$ cat src/rtl/pp_cmd_driver_if.sv
// Bundle between the pp command driver, its host request/response streams and the pp operator core.
// The master modport is the driver's view; slave is the view of everything around it.
interface pp_cmd_driver_if #(
    parameter int DATA_W = 32,
    parameter int CMD_W  = 4
);
    logic              req_valid;
    logic              req_ready;
    logic [CMD_W-1:0]  req_cmd;
    logic [DATA_W-1:0] req_in1;
    logic [DATA_W-1:0] req_in2;

    logic              pp_reset;
    logic              pp_enable;
    logic [CMD_W-1:0]  pp_cmd;
    logic [DATA_W-1:0] pp_in1;
    logic [DATA_W-1:0] pp_in2;
    logic [DATA_W-1:0] pp_fpout;
    logic [DATA_W-1:0] pp_fxout;
    logic              pp_valid;

    logic              rsp_valid;
    logic              rsp_ready;
    logic [DATA_W-1:0] rsp_fpout;
    logic [DATA_W-1:0] rsp_fxout;
    logic              rsp_timeout;

    logic [15:0]       done_count;
    logic [15:0]       timeout_count;

    modport master (
        input  req_valid, req_cmd, req_in1, req_in2,
        output req_ready,
        output pp_reset, pp_enable, pp_cmd, pp_in1, pp_in2,
        input  pp_fpout, pp_fxout, pp_valid,
        output rsp_valid, rsp_fpout, rsp_fxout, rsp_timeout,
        input  rsp_ready,
        output done_count, timeout_count
    );

    modport slave (
        output req_valid, req_cmd, req_in1, req_in2,
        input  req_ready,
        input  pp_reset, pp_enable, pp_cmd, pp_in1, pp_in2,
        output pp_fpout, pp_fxout, pp_valid,
        input  rsp_valid, rsp_fpout, rsp_fxout, rsp_timeout,
        output rsp_ready,
        input  done_count, timeout_count
    );
endinterface

$ cat src/rtl/pp_cmd_driver.sv
// Issues one host request at a time to the pp operator core, returns its result, and resets the
// core at start-up and whenever it fails to answer within TIMEOUT wait cycles.
module pp_cmd_driver #(
    parameter int DATA_W     = 32,
    parameter int CMD_W      = 4,
    parameter int TIMEOUT    = 64,
    parameter int RST_CYCLES = 4
) (
    input  logic clk,
    input  logic reset,
    pp_cmd_driver_if.master bus
);
    localparam int TIMER_MAX = (TIMEOUT > RST_CYCLES) ? TIMEOUT : RST_CYCLES;
    localparam int TIMER_W   = $clog2(TIMER_MAX + 1);

    typedef enum logic [2:0] {
        S_INIT,
        S_IDLE,
        S_ISSUE,
        S_WAIT,
        S_RECOVER,
        S_RESP
    } state_t;

    state_t            state_q, state_d;
    logic [TIMER_W-1:0] timer_q, timer_d;
    logic              pp_reset_q, pp_reset_d;
    logic              pp_enable_q, pp_enable_d;
    logic              req_ready_q, req_ready_d;
    logic [CMD_W-1:0]  pp_cmd_q, pp_cmd_d;
    logic [DATA_W-1:0] pp_in1_q, pp_in1_d;
    logic [DATA_W-1:0] pp_in2_q, pp_in2_d;
    logic              rsp_valid_q, rsp_valid_d;
    logic [DATA_W-1:0] rsp_fpout_q, rsp_fpout_d;
    logic [DATA_W-1:0] rsp_fxout_q, rsp_fxout_d;
    logic              rsp_timeout_q, rsp_timeout_d;
    logic [15:0]       done_count_q, done_count_d;
    logic [15:0]       timeout_count_q, timeout_count_d;

    always_comb begin
        state_d         = state_q;
        timer_d         = timer_q;
        pp_reset_d      = pp_reset_q;
        pp_enable_d     = pp_enable_q;
        req_ready_d     = req_ready_q;
        pp_cmd_d        = pp_cmd_q;
        pp_in1_d        = pp_in1_q;
        pp_in2_d        = pp_in2_q;
        rsp_valid_d     = rsp_valid_q;
        rsp_fpout_d     = rsp_fpout_q;
        rsp_fxout_d     = rsp_fxout_q;
        rsp_timeout_d   = rsp_timeout_q;
        done_count_d    = done_count_q;
        timeout_count_d = timeout_count_q;

        case (state_q)
            S_INIT: begin
                if (timer_q == TIMER_W'(RST_CYCLES - 1)) begin
                    state_d     = S_IDLE;
                    timer_d     = '0;
                    pp_reset_d  = 1'b0;
                    req_ready_d = 1'b1;
                end else begin
                    timer_d = timer_q + TIMER_W'(1);
                end
            end
            S_IDLE: begin
                if (bus.req_valid && req_ready_q) begin
                    state_d     = S_ISSUE;
                    req_ready_d = 1'b0;
                    pp_enable_d = 1'b1;
                    pp_cmd_d    = bus.req_cmd;
                    pp_in1_d    = bus.req_in1;
                    pp_in2_d    = bus.req_in2;
                end
            end
            S_ISSUE: begin
                state_d     = S_WAIT;
                pp_enable_d = 1'b0;
                timer_d     = '0;
            end
            S_WAIT: begin
                // A result arriving on the expiry cycle still wins over the timeout.
                if (bus.pp_valid) begin
                    state_d       = S_RESP;
                    rsp_valid_d   = 1'b1;
                    rsp_fpout_d   = bus.pp_fpout;
                    rsp_fxout_d   = bus.pp_fxout;
                    rsp_timeout_d = 1'b0;
                    timer_d       = '0;
                end else if (timer_q == TIMER_W'(TIMEOUT - 1)) begin
                    state_d    = S_RECOVER;
                    pp_reset_d = 1'b1;
                    timer_d    = '0;
                end else begin
                    timer_d = timer_q + TIMER_W'(1);
                end
            end
            S_RECOVER: begin
                if (timer_q == TIMER_W'(RST_CYCLES - 1)) begin
                    state_d       = S_RESP;
                    timer_d       = '0;
                    pp_reset_d    = 1'b0;
                    rsp_valid_d   = 1'b1;
                    rsp_fpout_d   = '0;
                    rsp_fxout_d   = '0;
                    rsp_timeout_d = 1'b1;
                    if (timeout_count_q != 16'hFFFF) begin
                        timeout_count_d = timeout_count_q + 16'd1;
                    end
                end else begin
                    timer_d = timer_q + TIMER_W'(1);
                end
            end
            S_RESP: begin
                if (bus.rsp_ready) begin
                    state_d     = S_IDLE;
                    rsp_valid_d = 1'b0;
                    req_ready_d = 1'b1;
                    if (!rsp_timeout_q && done_count_q != 16'hFFFF) begin
                        done_count_d = done_count_q + 16'd1;
                    end
                end
            end
            default: begin
                state_d     = S_INIT;
                timer_d     = '0;
                pp_reset_d  = 1'b1;
                pp_enable_d = 1'b0;
                req_ready_d = 1'b0;
                rsp_valid_d = 1'b0;
            end
        endcase
    end

    always_ff @(posedge clk) begin
        if (reset) begin
            state_q         <= S_INIT;
            timer_q         <= '0;
            pp_reset_q      <= 1'b1;
            pp_enable_q     <= 1'b0;
            req_ready_q     <= 1'b0;
            pp_cmd_q        <= '0;
            pp_in1_q        <= '0;
            pp_in2_q        <= '0;
            rsp_valid_q     <= 1'b0;
            rsp_fpout_q     <= '0;
            rsp_fxout_q     <= '0;
            rsp_timeout_q   <= 1'b0;
            done_count_q    <= '0;
            timeout_count_q <= '0;
        end else begin
            state_q         <= state_d;
            timer_q         <= timer_d;
            pp_reset_q      <= pp_reset_d;
            pp_enable_q     <= pp_enable_d;
            req_ready_q     <= req_ready_d;
            pp_cmd_q        <= pp_cmd_d;
            pp_in1_q        <= pp_in1_d;
            pp_in2_q        <= pp_in2_d;
            rsp_valid_q     <= rsp_valid_d;
            rsp_fpout_q     <= rsp_fpout_d;
            rsp_fxout_q     <= rsp_fxout_d;
            rsp_timeout_q   <= rsp_timeout_d;
            done_count_q    <= done_count_d;
            timeout_count_q <= timeout_count_d;
        end
    end

    assign bus.req_ready     = req_ready_q;
    assign bus.pp_reset      = pp_reset_q;
    assign bus.pp_enable     = pp_enable_q;
    assign bus.pp_cmd        = pp_cmd_q;
    assign bus.pp_in1        = pp_in1_q;
    assign bus.pp_in2        = pp_in2_q;
    assign bus.rsp_valid     = rsp_valid_q;
    assign bus.rsp_fpout     = rsp_fpout_q;
    assign bus.rsp_fxout     = rsp_fxout_q;
    assign bus.rsp_timeout   = rsp_timeout_q;
    assign bus.done_count    = done_count_q;
    assign bus.timeout_count = timeout_count_q;
endmodule
$ cat src/flat_wrapper.sv
// flat-port wrapper written by rule: the top's interface ports become plain ports
module pp_cmd_driver_flat 
#(
    parameter int DATA_W     = 32,
    parameter int CMD_W      = 4,
    parameter int TIMEOUT    = 64,
    parameter int RST_CYCLES = 4
)
  (clk, reset, bus_req_valid, bus_req_cmd, bus_req_in1, bus_req_in2, bus_req_ready, bus_pp_reset, bus_pp_enable, bus_pp_cmd, bus_pp_in1, bus_pp_in2, bus_pp_fpout, bus_pp_fxout, bus_pp_valid, bus_rsp_valid, bus_rsp_fpout, bus_rsp_fxout, bus_rsp_timeout, bus_rsp_ready, bus_done_count, bus_timeout_count);
  pp_cmd_driver_if #(.DATA_W(DATA_W), .CMD_W(CMD_W)) bus_i ();
  input  logic clk;
  input  logic reset;
  input wire logic [$bits(bus_i.req_valid)-1:0] bus_req_valid;
  input wire logic [$bits(bus_i.req_cmd)-1:0] bus_req_cmd;
  input wire logic [$bits(bus_i.req_in1)-1:0] bus_req_in1;
  input wire logic [$bits(bus_i.req_in2)-1:0] bus_req_in2;
  output wire logic [$bits(bus_i.req_ready)-1:0] bus_req_ready;
  output wire logic [$bits(bus_i.pp_reset)-1:0] bus_pp_reset;
  output wire logic [$bits(bus_i.pp_enable)-1:0] bus_pp_enable;
  output wire logic [$bits(bus_i.pp_cmd)-1:0] bus_pp_cmd;
  output wire logic [$bits(bus_i.pp_in1)-1:0] bus_pp_in1;
  output wire logic [$bits(bus_i.pp_in2)-1:0] bus_pp_in2;
  input wire logic [$bits(bus_i.pp_fpout)-1:0] bus_pp_fpout;
  input wire logic [$bits(bus_i.pp_fxout)-1:0] bus_pp_fxout;
  input wire logic [$bits(bus_i.pp_valid)-1:0] bus_pp_valid;
  output wire logic [$bits(bus_i.rsp_valid)-1:0] bus_rsp_valid;
  output wire logic [$bits(bus_i.rsp_fpout)-1:0] bus_rsp_fpout;
  output wire logic [$bits(bus_i.rsp_fxout)-1:0] bus_rsp_fxout;
  output wire logic [$bits(bus_i.rsp_timeout)-1:0] bus_rsp_timeout;
  input wire logic [$bits(bus_i.rsp_ready)-1:0] bus_rsp_ready;
  output wire logic [$bits(bus_i.done_count)-1:0] bus_done_count;
  output wire logic [$bits(bus_i.timeout_count)-1:0] bus_timeout_count;
  assign bus_i.req_valid = bus_req_valid;
  assign bus_i.req_cmd = bus_req_cmd;
  assign bus_i.req_in1 = bus_req_in1;
  assign bus_i.req_in2 = bus_req_in2;
  assign bus_req_ready = bus_i.req_ready;
  assign bus_pp_reset = bus_i.pp_reset;
  assign bus_pp_enable = bus_i.pp_enable;
  assign bus_pp_cmd = bus_i.pp_cmd;
  assign bus_pp_in1 = bus_i.pp_in1;
  assign bus_pp_in2 = bus_i.pp_in2;
  assign bus_i.pp_fpout = bus_pp_fpout;
  assign bus_i.pp_fxout = bus_pp_fxout;
  assign bus_i.pp_valid = bus_pp_valid;
  assign bus_rsp_valid = bus_i.rsp_valid;
  assign bus_rsp_fpout = bus_i.rsp_fpout;
  assign bus_rsp_fxout = bus_i.rsp_fxout;
  assign bus_rsp_timeout = bus_i.rsp_timeout;
  assign bus_i.rsp_ready = bus_rsp_ready;
  assign bus_done_count = bus_i.done_count;
  assign bus_timeout_count = bus_i.timeout_count;
  pp_cmd_driver #(.DATA_W(DATA_W), .CMD_W(CMD_W), .TIMEOUT(TIMEOUT), .RST_CYCLES(RST_CYCLES)) u_core (.clk(clk), .reset(reset), .bus(bus_i));
endmodule
$ cat config.mk
export PLATFORM = ihp-sg13g2
export DESIGN_NAME = pp_cmd_driver_flat
export DESIGN_NICKNAME = d
export VERILOG_FILES = /design/src/rtl/pp_cmd_driver_if.sv /design/src/rtl/pp_cmd_driver.sv /design/src/flat_wrapper.sv
export SDC_FILE = /design/constraint.sdc
export NUM_CORES = 1
export LEC_CHECK = 0
export BUFFER_PORTS_ARGS = -buffer_cell sg13g2_buf_2
export CAP_MARGIN = 20
export CORE_MARGIN = 22
export CORE_UTILIZATION = 55
export DETAILED_ROUTE_END_ITERATION = 10
export PLACE_DENSITY = 0.85
export SYNTH_ARGS = -nofsm -noshare
export SYNTH_HDL_FRONTEND = slang
export SYNTH_SLANG_ARGS = --single-unit
$ cat constraint.sdc
create_clock -name clk -period 2.69 [get_ports clk]
set_input_delay 0.1345 -clock clk [delete_from_list [all_inputs] [get_ports clk]]
set_output_delay 0.1345 -clock clk [all_outputs]
set_load 0.03 [all_outputs]
# --- Yosys cells after proc, flatten, opt, wreduce, memory -nomap -nowiden ---
# Index checks and enable logic that the tools add are counted.
word_totals:
  ff_bits: 179
  input_bits: 137
  out_inout_bits: 169
  elab_cells: 90
classes:
  add_sub_neg: 3
  eq_ne: 18
  muxes: 31
  n_bitwise: 4
  n_reduce_logical: 20
op_table:
  columns: ["op", "n"]
  rows:
  - ["$pmux W32 S2", 2]
  - ["$mux W32", 3]
  - ["$add A16 B1 Y16 const B", 2]
  - ["$ne A16 B16 Y1 const B", 2]
  - ["$mux W7", 3]
  - ["$pmux W7 S3", 1]
  - ["$mux W3", 6]
  - ["$pmux W3 S6", 1]
  - ["$reduce_and A4 Y1", 3]
  - ["$mux W1", 10]
  - ["$ne A2 B1 Y1 const B", 5]
  - ["$reduce_and A3 Y1", 3]
  - ["$reduce_or A3 Y1", 3]
  - ["$pmux W1 S4", 2]
  - ["$add A7 B1 Y7 const B", 1]
  - ["$eq A7 B2 Y1 const B", 1]
  - ["$eq A7 B6 Y1 const B", 1]
  - ["$eq A3 B2 Y1 const B", 2]
  - ["$eq A3 B3 Y1 const B", 2]
  - ["$ne A2 B2 Y1 const B", 3]
  - ["$reduce_and A5 Y1", 1]
  - ["$not A1 Y1", 4]
  - ["$pmux W1 S2", 2]
  - ["$reduce_and A2 Y1", 2]
  - ["other kinds (9)", 11]

# --- Depth between registers and ports, before layout ---
# Gate-level depths: netlist of the first run.
depth:
  ltp_word: 4
  depth_mapped: 9
  mapped_depth_nobuf: 5

# --- Worst setup path before layout of the first run ---
# OpenSTA, ideal clock, no wires.
synth_timing:
  kind: "register to register"
  start: "register u_core.done_count_q[2], in the netlist u_core.bus.done_count[2]"
  end: "register u_core.done_count_q[11], in the netlist u_core.bus.done_count[11]"
  setup_time_ns: 0.122
  arrival_ns: 1.191
  required_time_ns: 2.568
  setup_slack_ns: 1.377
  stages_incl_launch_ff: 8
  path_buffers: 2
  synth_period_minus_slack_ns: 1.313
  cell_sequence: "dfrbpq_1 > nand4_1 > buf_4 > nor4_2 > and3_1 > buf_8 > mux2_2 > nor2_1"
synth_via:
  elab_chain_len: 3
  elab_cells_between_ends: 4
  classes_between: "1 x add/sub; 1 x eq/ne; 2 x reduce/logical"
synth_lines:
  columns: ["item", "line_no", "source"]
  rows:
  - ["start: declaration", "pp_cmd_driver.sv:37", "logic [15:0] done_count_q, done_count_d;"]
  - ["start signal: assignment", "pp_cmd_driver.sv:165", "done_count_q <= done_count_d;"]
  - ["branches (longest 3 deep; another with $add A16 B1 Y16)", null, null]
# Several ways; the timed one is not identified.
# A chain may end at the register's enable or synchronous reset.

# --- Worst setup path after layout of the first run ---
layout_timing:
  start: "register u_core.state_q[0]"
  end: "register u_core.rsp_fpout_q[12], in the netlist u_core.bus.rsp_fpout[12]"
layout_via:
  elab_chain_len: 3
  elab_cells_between_ends: 7
  classes_between: "4 x eq/ne; 1 x mux; 2 x reduce/logical"
layout_lines:
  columns: ["item", "line_no", "source"]
  rows:
  - ["start: declaration", "pp_cmd_driver.sv:25", "state_t state_q, state_d;"]
  - ["start signal: assignment", "pp_cmd_driver.sv:153", "state_q <= state_d;"]
  - ["$eq A3 B3 Y1 or $eq A3 B2 Y1 (tied branches)", "pp_cmd_driver.sv:56", "case (state_q)"]
  - ["$ne A2 B1 Y1 (no source line) (tied with other cells)", null, null]
  - ["$reduce_and A3 Y1 (no source line)", null, null]
  - ["end signal: assignment", "pp_cmd_driver.sv:162", "rsp_fpout_q <= rsp_fpout_d;"]
  - ["end: declaration", "pp_cmd_driver.sv:34", "logic [DATA_W-1:0] rsp_fpout_q, rsp_fpout_d;"]
# Parallel ways exist; a longest one is shown, timed or not.

==> impl_metrics.toml, run 1 <==
[floorplan]
core-area_um2 = 25800
dieArea_um2 = 42600
initial_utilization = 0.563
die_h_um = 206
tap_cells = 0
ios = 306
rows = 42
die_w_um = 206

[timing]
rsz0062_at_grt = "false"
slew_viol_final = 0
timing.hold.ws_ns = 0.0924
worst_slack_ns = 0.681
slew_headroom = 0.851
drv_fanout = 1
max_freq_ghz = 0.498
finalSetupViolCount = 0
skew_ns = 0.00913
fin_setup_tns_ns = 0
fin_crit_ns = 2.01
worst_pin_slew_ns = 0.372
hold_viol_final = 0
period_share = 0.747

[synth]
ys_seq_area_frac = 0.605
synth_cell_types = 33
yosys_warnings = 1
ys_ff_latch = 179
postSynthAreaPerCell_um2 = 18.0
synth.cell_area_um2 = 14500
syn_inst = 806

[detailed_routing]
wl_metal2_um = 25300
dr_wl_metal3_um = 17300
wl_per_cell_um = 31.9
wl_um = 47700
dr.pass1.iters = 5
route.metal4.wl_um = 5070
drc_errors = 0
via_per_inst = 6.04
drt-initial-drc-count = 943
drtAntennaViolNets = 0
via_count = 9029

[outcome]
status = "finished, violations left"
failed_checks = "fanout limit"

[placed_design]
place_inst = 1299
gp_congestion = 0.606
io_buffer_count = 305
dpl.hpwl_um = 28500
post-place-ws_ns = 0.826

[clock_tree]
numCtsBuffers = 49
clock_sinks = 179
cts-root-buf = "buf_8"
cts_max_level = 5
clkTransAtPathRegs_ns = 0.03
clk_path_buf_depth = 3
ctsResizeCount = 0
cts_tree = "built"
clock_latency_ns = 0.37

[finish]
layout.cells.non_filler = 1494
nets = 1620
antenna_cells = 0
drive_gt1_frac = 0.241
synthToLayoutAreaGrowth_pct = 52.8

[critical_path]
crit_path_end_kind = "flip-flop"
crit_end = "u_core.bus.rsp_fpout[12]"
cp-start-kind = "flip-flop"
worstPathMaxFanout = 8
rrSetupSlack_ns = 0.68
crit_arrival_ns = 2.25
timing.rr.end = "u_core.bus.rsp_fpout[12]"
required_ns = 2.93
reg2reg_depth = 9
r2r-start = "u_core.state_q[0]"
critical_path_class = "reg -> reg"
startpoint = "u_core.state_q[0]"

[grt]
grt-ovfl-total = 0
grt_max_degree = 17
antenna_found_initial = 0
first_global_vias = 8701
grt_usage = 0.147
grt_pass1_wl_um = 69000

[power]
power_uw = 6660
power_density_nw_per_um2 = 301
p_leak_uw = 0.439
peakVddDrop_mv = 5.41

[job]
maxCapViolCount = 0

[min_path]
hp-class = "in -> reg"
[what timing repair did]
item,in CTS,in global routing
hold endpoints to repair,136,1
hold buffers,132,1
setup buffers,0,0
[cell usage in the layout (no fill, tap or decap), drive strengths merged, types with 8 or more instances in the layout]
cell type	n
and2	10
tiehi	179
a21oi	94
nand2	148
nand4	15
dlygate4sd3	133
buf	430
dfrbpq	179
a22oi	67
and4	8
inv	29
o21ai	20
nor3	8
nor2	98
xor2	14
nand3	12
[cell families (layout without fill, tap and decap cells)]
group | after synthesis | in the layout | share of synthesized area
other | 1 | 179 | 0.000501
flip-flops | 179 | 179 | 0.605
multiplexers | 1 | 1 | 0.00138
AND/OR/NAND/NOR | 337 | 337 | 0.192
buffers and inverters | 82 | 592 | 0.0547
XOR/XNOR | 20 | 20 | 0.0200
AO/OA/AOI/OAI | 186 | 186 | 0.126
[flip-flops by register name (all words and copies together) (netlist names), 4 cells and up]
signal	flops
u_core.bus.rsp_fpout	32
u_core.bus.pp_cmd	4
u_core.bus.pp_in2	32
u_core.bus.timeout_count	16
u_core.timer_q	7
u_core.bus.done_count	16
u_core.bus.pp_in1	32
u_core.bus.rsp_fxout	32
[stage by stage]
step / utilization / instance area [µm²]
floorplan: - / 15800
global placement: 0.715 / 18400
detailed placement: 0.715 / 18400
CTS: 0.860 / 22100
global route: 0.860 / 22200
finish: 0.860 / 22200
[power breakdown]
| group | internal [µW] | switching (µW) |
|---|---|---|
| Combinational | 180 | 154 |
| Clock | 1780 | 916 |
| Sequential | 3620 | 8.58 |
[cell type report]
| type | count | area (µm²) |
|---|---|---|
| sequential | 179 | 8770 |
| clock buffer | 49 | 1500 |
| timing repair buffer | 514 | 5490 |
| inverter | 16 | 87.1 |
| tie | 179 | 1300 |
| multi-input combinational | 544 | 4930 |
| clock inverter | 13 | 70.8 |
| fill | 770 | 3600 |
[per-layer routing]
layer / part of all wire / vias up / track usage
Metal2: 0.53 / 4280 / 0.407
Metal4: 0.11 / 14 / 0.0233
Metal3: 0.36 / 640 / 0.186
Metal1: - / 4095 / -
Metal5: 0.0012 / - / 0
[synth_stat cells]
cell / count / area, µm²
a21o_1: 2 / 25.4
a21oi_1: 94 / 853
a221oi_1: 3 / 43.5
a22oi_1: 67 / 727
and2_1: 10 / 90.7
and3_1: 6 / 76.2
and4_1: 8 / 116
buf_1: 35 / 254
buf_16: 1 / 45.4
buf_2: 12 / 109
buf_4: 14 / 203
buf_8: 4 / 94.3
dfrbpq_1: 179 / 8770
inv_1: 16 / 87.1
mux2_2: 1 / 20.0
nand2_1: 148 / 1070
nand2b_1: 1 / 9.07
nand2b_2: 2 / 29.0
nand3_1: 12 / 109
nand3b_1: 5 / 63.5
nand4_1: 15 / 163
nor2_1: 98 / 711
nor2b_1: 4 / 36.3
nor3_1: 8 / 72.6
nor4_1: 5 / 54.4
nor4_2: 2 / 43.5
o21ai_1: 20 / 181
or2_1: 7 / 63.5
or3_1: 5 / 63.5
or4_1: 1 / 14.5
tiehi: 1 / 7.26
xnor2_1: 6 / 87.1
xor2_1: 14 / 203
[how the worst min path moves through the flow]
| stage | start | endpoint | slack [ns] | depth (start not counted) |
|---|---|---|---|---|
| after floorplan | bus_req_cmd[3] | u_core.bus.pp_cmd[3] | 0.24 | 2 |
| after global placement | u_core.bus.pp_in2[3] | u_core.bus.pp_in2[3] | 0.28 | 2 |
| after detailed placement | u_core.bus.pp_in2[11] | u_core.bus.pp_in2[11] | 0.29 | 2 |
| after CTS | bus_pp_fpout[6] | u_core.bus.rsp_fpout[6] | 0.003 | 3 |
| after global routing | bus_pp_valid | u_core.timer_q[0] | 0.09 | 3 |
| final | bus_pp_valid | u_core.timer_q[0] | 0.09 | 3 |
[worst max-delay path, cell delays in order (launching register included)]
cell      delay [ns]
dfrbpq_1        0.19
buf_1           0.15
or2_1           0.18
nor4_2          0.31
nor2_1          0.25
buf_2           0.20
buf_1           0.17
buf_1           0.18
a22oi_1         0.15
nor2_1          0.10
Power figures use the tool's default switching activity.
==> run 2, diff against run 1 <==
--- a/config.mk
+++ b/config.mk
@@ -5,12 +5,13 @@
 export SDC_FILE = /design/constraint.sdc
 export NUM_CORES = 1
 export LEC_CHECK = 0
+export ABC_AREA = 1
 export BUFFER_PORTS_ARGS = -buffer_cell sg13g2_buf_2
 export CAP_MARGIN = 20
 export CORE_MARGIN = 22
-export CORE_UTILIZATION = 55
+export CORE_UTILIZATION = 46
 export DETAILED_ROUTE_END_ITERATION = 10
-export PLACE_DENSITY = 0.85
+export PLACE_DENSITY = 0.75
 export SYNTH_ARGS = -nofsm -noshare
 export SYNTH_HDL_FRONTEND = slang
 export SYNTH_SLANG_ARGS = --single-unit
==> constraint.sdc (replaced) <==
create_clock -name clk -period 1.7 [get_ports clk]
set_input_delay 0.085 -clock clk [delete_from_list [all_inputs] [get_ports clk]]
set_output_delay 0.085 -clock clk [all_outputs]
set_load 0.03 [all_outputs]
==> run 2 against run 1 <==
Count of clock-buffer cells in the layout up 1; sequential cell count unchanged; fmax rose by 22%; non-clock buffer count grew 57; the run still ends with fanout limit unresolved; combinational power rose to 4.3 times the previous value; total power increased by 78%; register-to-register slack got worse by 0.62 ns.
==> impl_metrics.toml, run 2 <==
[synth]
postSynthAreaPerCell_um2 = 16.2
ys_seq_area_frac = 0.586
synth_flop_cell = "dfrbpq_1"
synth.cell_area_um2 = 15000
synth_cell_types = 26
synth_top_area_share = 0.586
syn_inst = 926
yosys_warnings = 1
synth_common_cells = "dfrbpq_1 (179), a21oi_1 (162), nor2_1 (118), inv_1 (107), o21ai_1 (79)"
synth_top_cell_by_area = "dfrbpq_1"
synth.most_common_cell = "dfrbpq_1"
synth_area_leaders = "dfrbpq_1 (59%), a21oi_1 (9.8%), nor2_1 (5.7%)"
ys_ff_latch = 179

[clock_tree]
clk_path_buf_depth = 3
numCtsBuffers = 49
clock_sinks = 179
cts-root-buf = "buf_8"
cts_max_level = 5
cts_tree = "built"
clkTransAtPathRegs_ns = 0.03
clock_latency_ns = 0.37

[grt]
first_global_vias = 8988
grt_pass1_wl_um = 66700
grt_max_degree = 17
grt_usage = 0.116
grt-ovfl-total = 0
antenna_found_initial = 0

[critical_path]
worstPathMaxFanout = 6
critical_path_class = "reg -> reg"
timing.rr.end = "u_core.bus.done_count[1]"
rrSetupSlack_ns = 0.06
crit_path_end_kind = "flip-flop"
crit_arrival_ns = 1.88
r2r-start = "u_core.bus.done_count[1]"
reg2reg_depth = 12
cp-start-kind = "flip-flop"
required_ns = 1.94

[outcome]
failed_checks = "fanout limit"
status = "finished, violations left"

[detailed_routing]
drtAntennaViolNets = 0
drt-initial-drc-count = 598
via_count = 9104
via_per_inst = 5.44
wl_per_cell_um = 26.8
drc_errors = 0
wl_um = 44900
dr.pass1.iters = 4

[power]
power_density_nw_per_um2 = 506
peakVddDrop_mv = 9.82
p_leak_uw = 0.735

[floorplan]
initial_utilization = 0.468
die_h_um = 224
ios = 306
die_w_um = 224
dieArea_um2 = 50300
rows = 47
core-area_um2 = 32000
tap_cells = 0

[timing]
slew_viol_final = 0
period_share = 0.966
drv_fanout = 1
hold_viol_final = 0
finalSetupViolCount = 0
skew_ns = 0.00968
max_freq_ghz = 0.609
worst_pin_slew_ns = 0.271
rsz0062_at_grt = "true"
slew_headroom = 0.892
fin_setup_tns_ns = 0
fin_crit_ns = 1.64

[placed_design]
gp_congestion = 0.591
io_buffer_count = 305
dpl-instance-area_um2 = 19500
dpl.hpwl_um = 30200

[finish]
antenna_cells = 0
finish.instance_area_um2 = 23400
nets = 1799
final_cell_mix = "buf_2 (321), tiehi (179), dfrbpq_1 (173)"
layout_commonest_cell = "buf_2"
fill_cells = 1365
drive_gt1_frac = 0.247
synthToLayoutAreaGrowth_pct = 56.4

[min_path]
hp-class = "in -> reg"
hold_end = "u_core.bus.rsp_valid"
holdCritStartpoint = "bus_rsp_ready"
whs_path_depth = 4

[job]
maxCapViolCount = 0
-- run 2: changes by cell type after synthesis, moves of 14 or more --
cell	change
nand2_1	-94
inv_1	+91
nor3_1	+70
a21oi_1	+68
a22oi_1	-66
o21ai_1	+59
buf_1	+23
nand3_1	+20
nor2_1	+20
xor2_1	-14
-- run 2: routing by layer --
layer | track usage | routed length [µm]
Metal4 | 0.0158 | 3110
Metal5 | 0 | 3
Metal3 | 0.150 | 16500
Metal2 | 0.317 | 25200
-- run 2: worst max path at each step --
stage                                      from                           to  slack (ns)  cells after the start
floorplan           u_core.bus.timeout_count[1]  u_core.bus.timeout_count[9]      -0.002                     12
global placement       u_core.bus.done_count[1]     u_core.bus.done_count[3]        0.15                     11
detailed placement     u_core.bus.done_count[1]     u_core.bus.done_count[0]        0.04                     11
CTS                    u_core.bus.done_count[2]     u_core.bus.done_count[0]       0.006                     11
global route           u_core.bus.done_count[1]     u_core.bus.done_count[1]       -0.08                     12
finish                 u_core.bus.done_count[1]     u_core.bus.done_count[1]        0.06                     12
-- run 2: cell type report --
| cell class | count | area [µm²] | share of cell area |
|---|---|---|---|
| repair buffers | 571 | 6030 | 0.258 |
| clock inverters | 13 | 70.8 | 0.00302 |
| flip-flops and latches | 179 | 8780 | 0.375 |
| tie cells | 179 | 1300 | 0.0555 |
| inverters | 109 | 610 | 0.0260 |
| multi-input cells | 573 | 5100 | 0.218 |
| clock buffers | 50 | 1510 | 0.0646 |
-- run 2: what timing repair did --
item	4_1_cts	5_1_grt
setup endpoints to repair	0	96
hold endpoints to repair	133	0
gates resized for setup	0	23
hold buffers	134	0
setup buffers	0	12
-- run 2: cell families after synthesis --
kind of cell | count (synthesis) | synth area share
and+or+nand+nor | 312 | 0.174
DFF | 179 | 0.586
AOI/OAI and AO/OA | 243 | 0.148
xor gates and xnor gates | 18 | 0.0175
buffers and inverters | 173 | 0.0747
other | 1 | 0.000485
-- run 2: where the power goes --
group	switching, µW	internal (µW)
Sequential	98.9	6060
Combinational	837	586
Clock	1430	2820
Total	2370	9470
-- run 2: through the flow --
stage          utilization  total power [µW]  worst slack, ns  cells  hold slack [ns]
2_1_floorplan            -              6860         -0.00233   1104            0.208
3_3_place_gp         0.608              7330            0.146   1464            0.245
3_5_place_dp         0.608              7360           0.0391   1465            0.244
4_1_cts              0.726             11800          0.00624   1662          0.00195
5_1_grt              0.732             12200          -0.0800   1674           0.0248
6_report             0.732             11800           0.0577   1674           0.0283
-- run 2: critical path, stage by stage, from the launching register on --
cell and delay (ns):
dfrbpq_2 0.20, nand2_2 0.06, nor3_2 0.13, nand4_1 0.16
nor3_2 0.12, nand4_1 0.15, nor3_2 0.15, nand3_1 0.11
buf_4 0.11, buf_1 0.09, nand2_1 0.06, nand2_1 0.09
a21oi_2 0.09
==> run 3, diff against run 2 <==
--- a/config.mk
+++ b/config.mk
@@ -8,8 +8,11 @@
 export ABC_AREA = 1
 export BUFFER_PORTS_ARGS = -buffer_cell sg13g2_buf_2
 export CAP_MARGIN = 20
+export CELL_PAD_IN_SITES_DETAIL_PLACEMENT = 0
+export CELL_PAD_IN_SITES_GLOBAL_PLACEMENT = 2
 export CORE_MARGIN = 22
-export CORE_UTILIZATION = 46
+export CORE_UTILIZATION = 29
+export CTS_CLUSTER_DIAMETER = 60
 export DETAILED_ROUTE_END_ITERATION = 10
 export PLACE_DENSITY = 0.75
 export SYNTH_ARGS = -nofsm -noshare
==> run 3 against run 2 <==
The flow still finishes with violations (fanout limit); critical path depth unchanged; fmax up 2.7%; die area up 46%; via count down 9.3%; setup slack better by 0.043 ns; count of clock-buffer cells in the layout unchanged; global-route usage down 4.3 points; first-iteration DRC count down 59%; routed wire length down 7.9%; cell count up 0.96%; combinational power about the same; sequential cell count unchanged.
==> impl_metrics.toml, run 3 (synthesis gave the netlist of run 2 again) <==
[outcome]
failed_checks = "fanout limit"
status = "finished, violations left"

[timing]
fin_crit_ns = 1.60
worst_pin_slew_ns = 0.214
finalSetupViolCount = 0
slew_viol_final = 0
slew_headroom = 0.915
max_freq_ghz = 0.625
rsz0062_at_grt = "true"
timing.hold.ws_ns = 0.0736
period_share = 0.941
drv_fanout = 1
hold_viol_final = 0
skew_ns = 0.0176

[grt]
grt_pass1_wl_um = 60800
antenna_found_initial = 0
grt_usage = 0.0723
first_global_vias = 8621
grt_max_degree = 17
grt-ovfl-total = 0

[finish]
antenna_cells = 0
nets = 1815
fin_util = 0.465
finish.instance_area_um2 = 23600
fill_cells = 3101
drive_gt1_frac = 0.244
synthToLayoutAreaGrowth_pct = 57.5
layout_commonest_cell = "buf_2"
final_cell_mix = "buf_2 (319), tiehi (179), dfrbpq_1 (172)"

[detailed_routing]
via_count = 8253
drt-initial-drc-count = 243
wl_per_cell_um = 24.4
drtAntennaViolNets = 0
dr.pass1.iters = 4
via_per_inst = 4.88
wl_um = 41300
drc_errors = 0

[floorplan]
initial_utilization = 0.296
tap_cells = 0
rows = 59
ios = 306
die_h_um = 271
die_w_um = 271
core-area_um2 = 50600
dieArea_um2 = 73500

[power]
power_density_nw_per_um2 = 501
p_leak_uw = 1.83
peakVddDrop_mv = 10.4

[min_path]
holdCritStartpoint = "bus_pp_valid"
hp-class = "in -> reg"

[placed_design]
dpl-instance-area_um2 = 19600
io_buffer_count = 305
dpl.hpwl_um = 32100
gp_congestion = 0.541

[clock_tree]
clk_path_buf_depth = 3
cts-root-buf = "buf_8"
numCtsBuffers = 49
clkTransAtPathRegs_ns = 0.03
clock_latency_ns = 0.38
cts_max_level = 5
clock_sinks = 179
cts_tree = "built"

[critical_path]
critical_path_class = "reg -> reg"
reg2reg_depth = 12
required_ns = 1.94
r2r-start = "u_core.bus.done_count[1]"
worstPathMaxFanout = 6
crit_end = "u_core.bus.done_count[1]"
rrSetupSlack_ns = 0.10
timing.rr.end = "u_core.bus.done_count[1]"
crit_path_end_kind = "flip-flop"
cp-start-kind = "flip-flop"
crit_arrival_ns = 1.84
startpoint = "u_core.bus.done_count[1]"

[job]
maxCapViolCount = 0
==> run 3: critical path, cell delays in order (launching register included) <==
cell      delay [ns]
dfrbpq_2        0.20
nand2_2         0.07
nor3_2          0.12
nand4_1         0.16
nor3_2          0.14
nand4_1         0.19
nor3_2          0.14
nand3_1         0.10
buf_4           0.11
buf_2           0.08
nand2_1         0.04
nand2_1         0.06
a21oi_2         0.07
==> run 3: what timing repair did <==
action	CTS	global route
resized for setup	0	20
hold buffers	133	1
setup buffers	0	22
endpoints found under the hold margin	132	1
setup endpoints to repair	0	62
==> run 3: area by class of cell <==
cell class | count | area (µm²) | area share
Sequential cell | 179 | 8780 | 0.373
Timing Repair Buffer | 587 | 6200 | 0.263
Multi-Input combinational cell | 573 | 5090 | 0.216
Clock buffer | 50 | 1510 | 0.0641
Tie cell | 179 | 1300 | 0.0551
Inverter | 109 | 610 | 0.0259
Clock inverter | 13 | 70.8 | 0.00300
==> run 3: per-stage QoR <==
step	power [µW]	setup TNS [ns]	std cells	setup WS, ns
after floorplan	6860	-0.00811	1104	-0.00233
after global placement	7410	0	1470	0.0707
after detailed placement	7410	0	1472	0.0495
after CTS	11900	0	1668	0.0352
after global routing	12300	-0.0953	1690	-0.0338
final	11800	0	1690	0.101
==> run 3: worst min path at each step <==
stage | endpoint | slack [ns] | depth (start not counted)
2_1_floorplan | u_core.bus.rsp_fpout[0] | 0.21 | 2
3_3_place_gp | u_core.bus.rsp_fpout[3] | 0.27 | 3
3_5_place_dp | u_core.bus.rsp_fpout[5] | 0.28 | 3
4_1_cts | u_core.bus.rsp_valid | 0.01 | 4
5_1_grt | u_core.timer_q[2] | 0.006 | 4
6_report | u_core.timer_q[2] | 0.07 | 4
==> run 3: routing by layer <==
metal / global-route usage / wire length [µm] / vias to the layer above
Metal2: 0.185 / 23200 / 3656
Metal5: 0 / 0 / -
Metal4: 0.00160 / 529 / 0
Metal3: 0.111 / 17500 / 60
Metal1: - / - / 4537
==> run 3: report_power, final <==
part / internal (µW) / switching [µW]
registers: 6060 / 89.0
logic: 608 / 804
clock network: 2820 / 1410
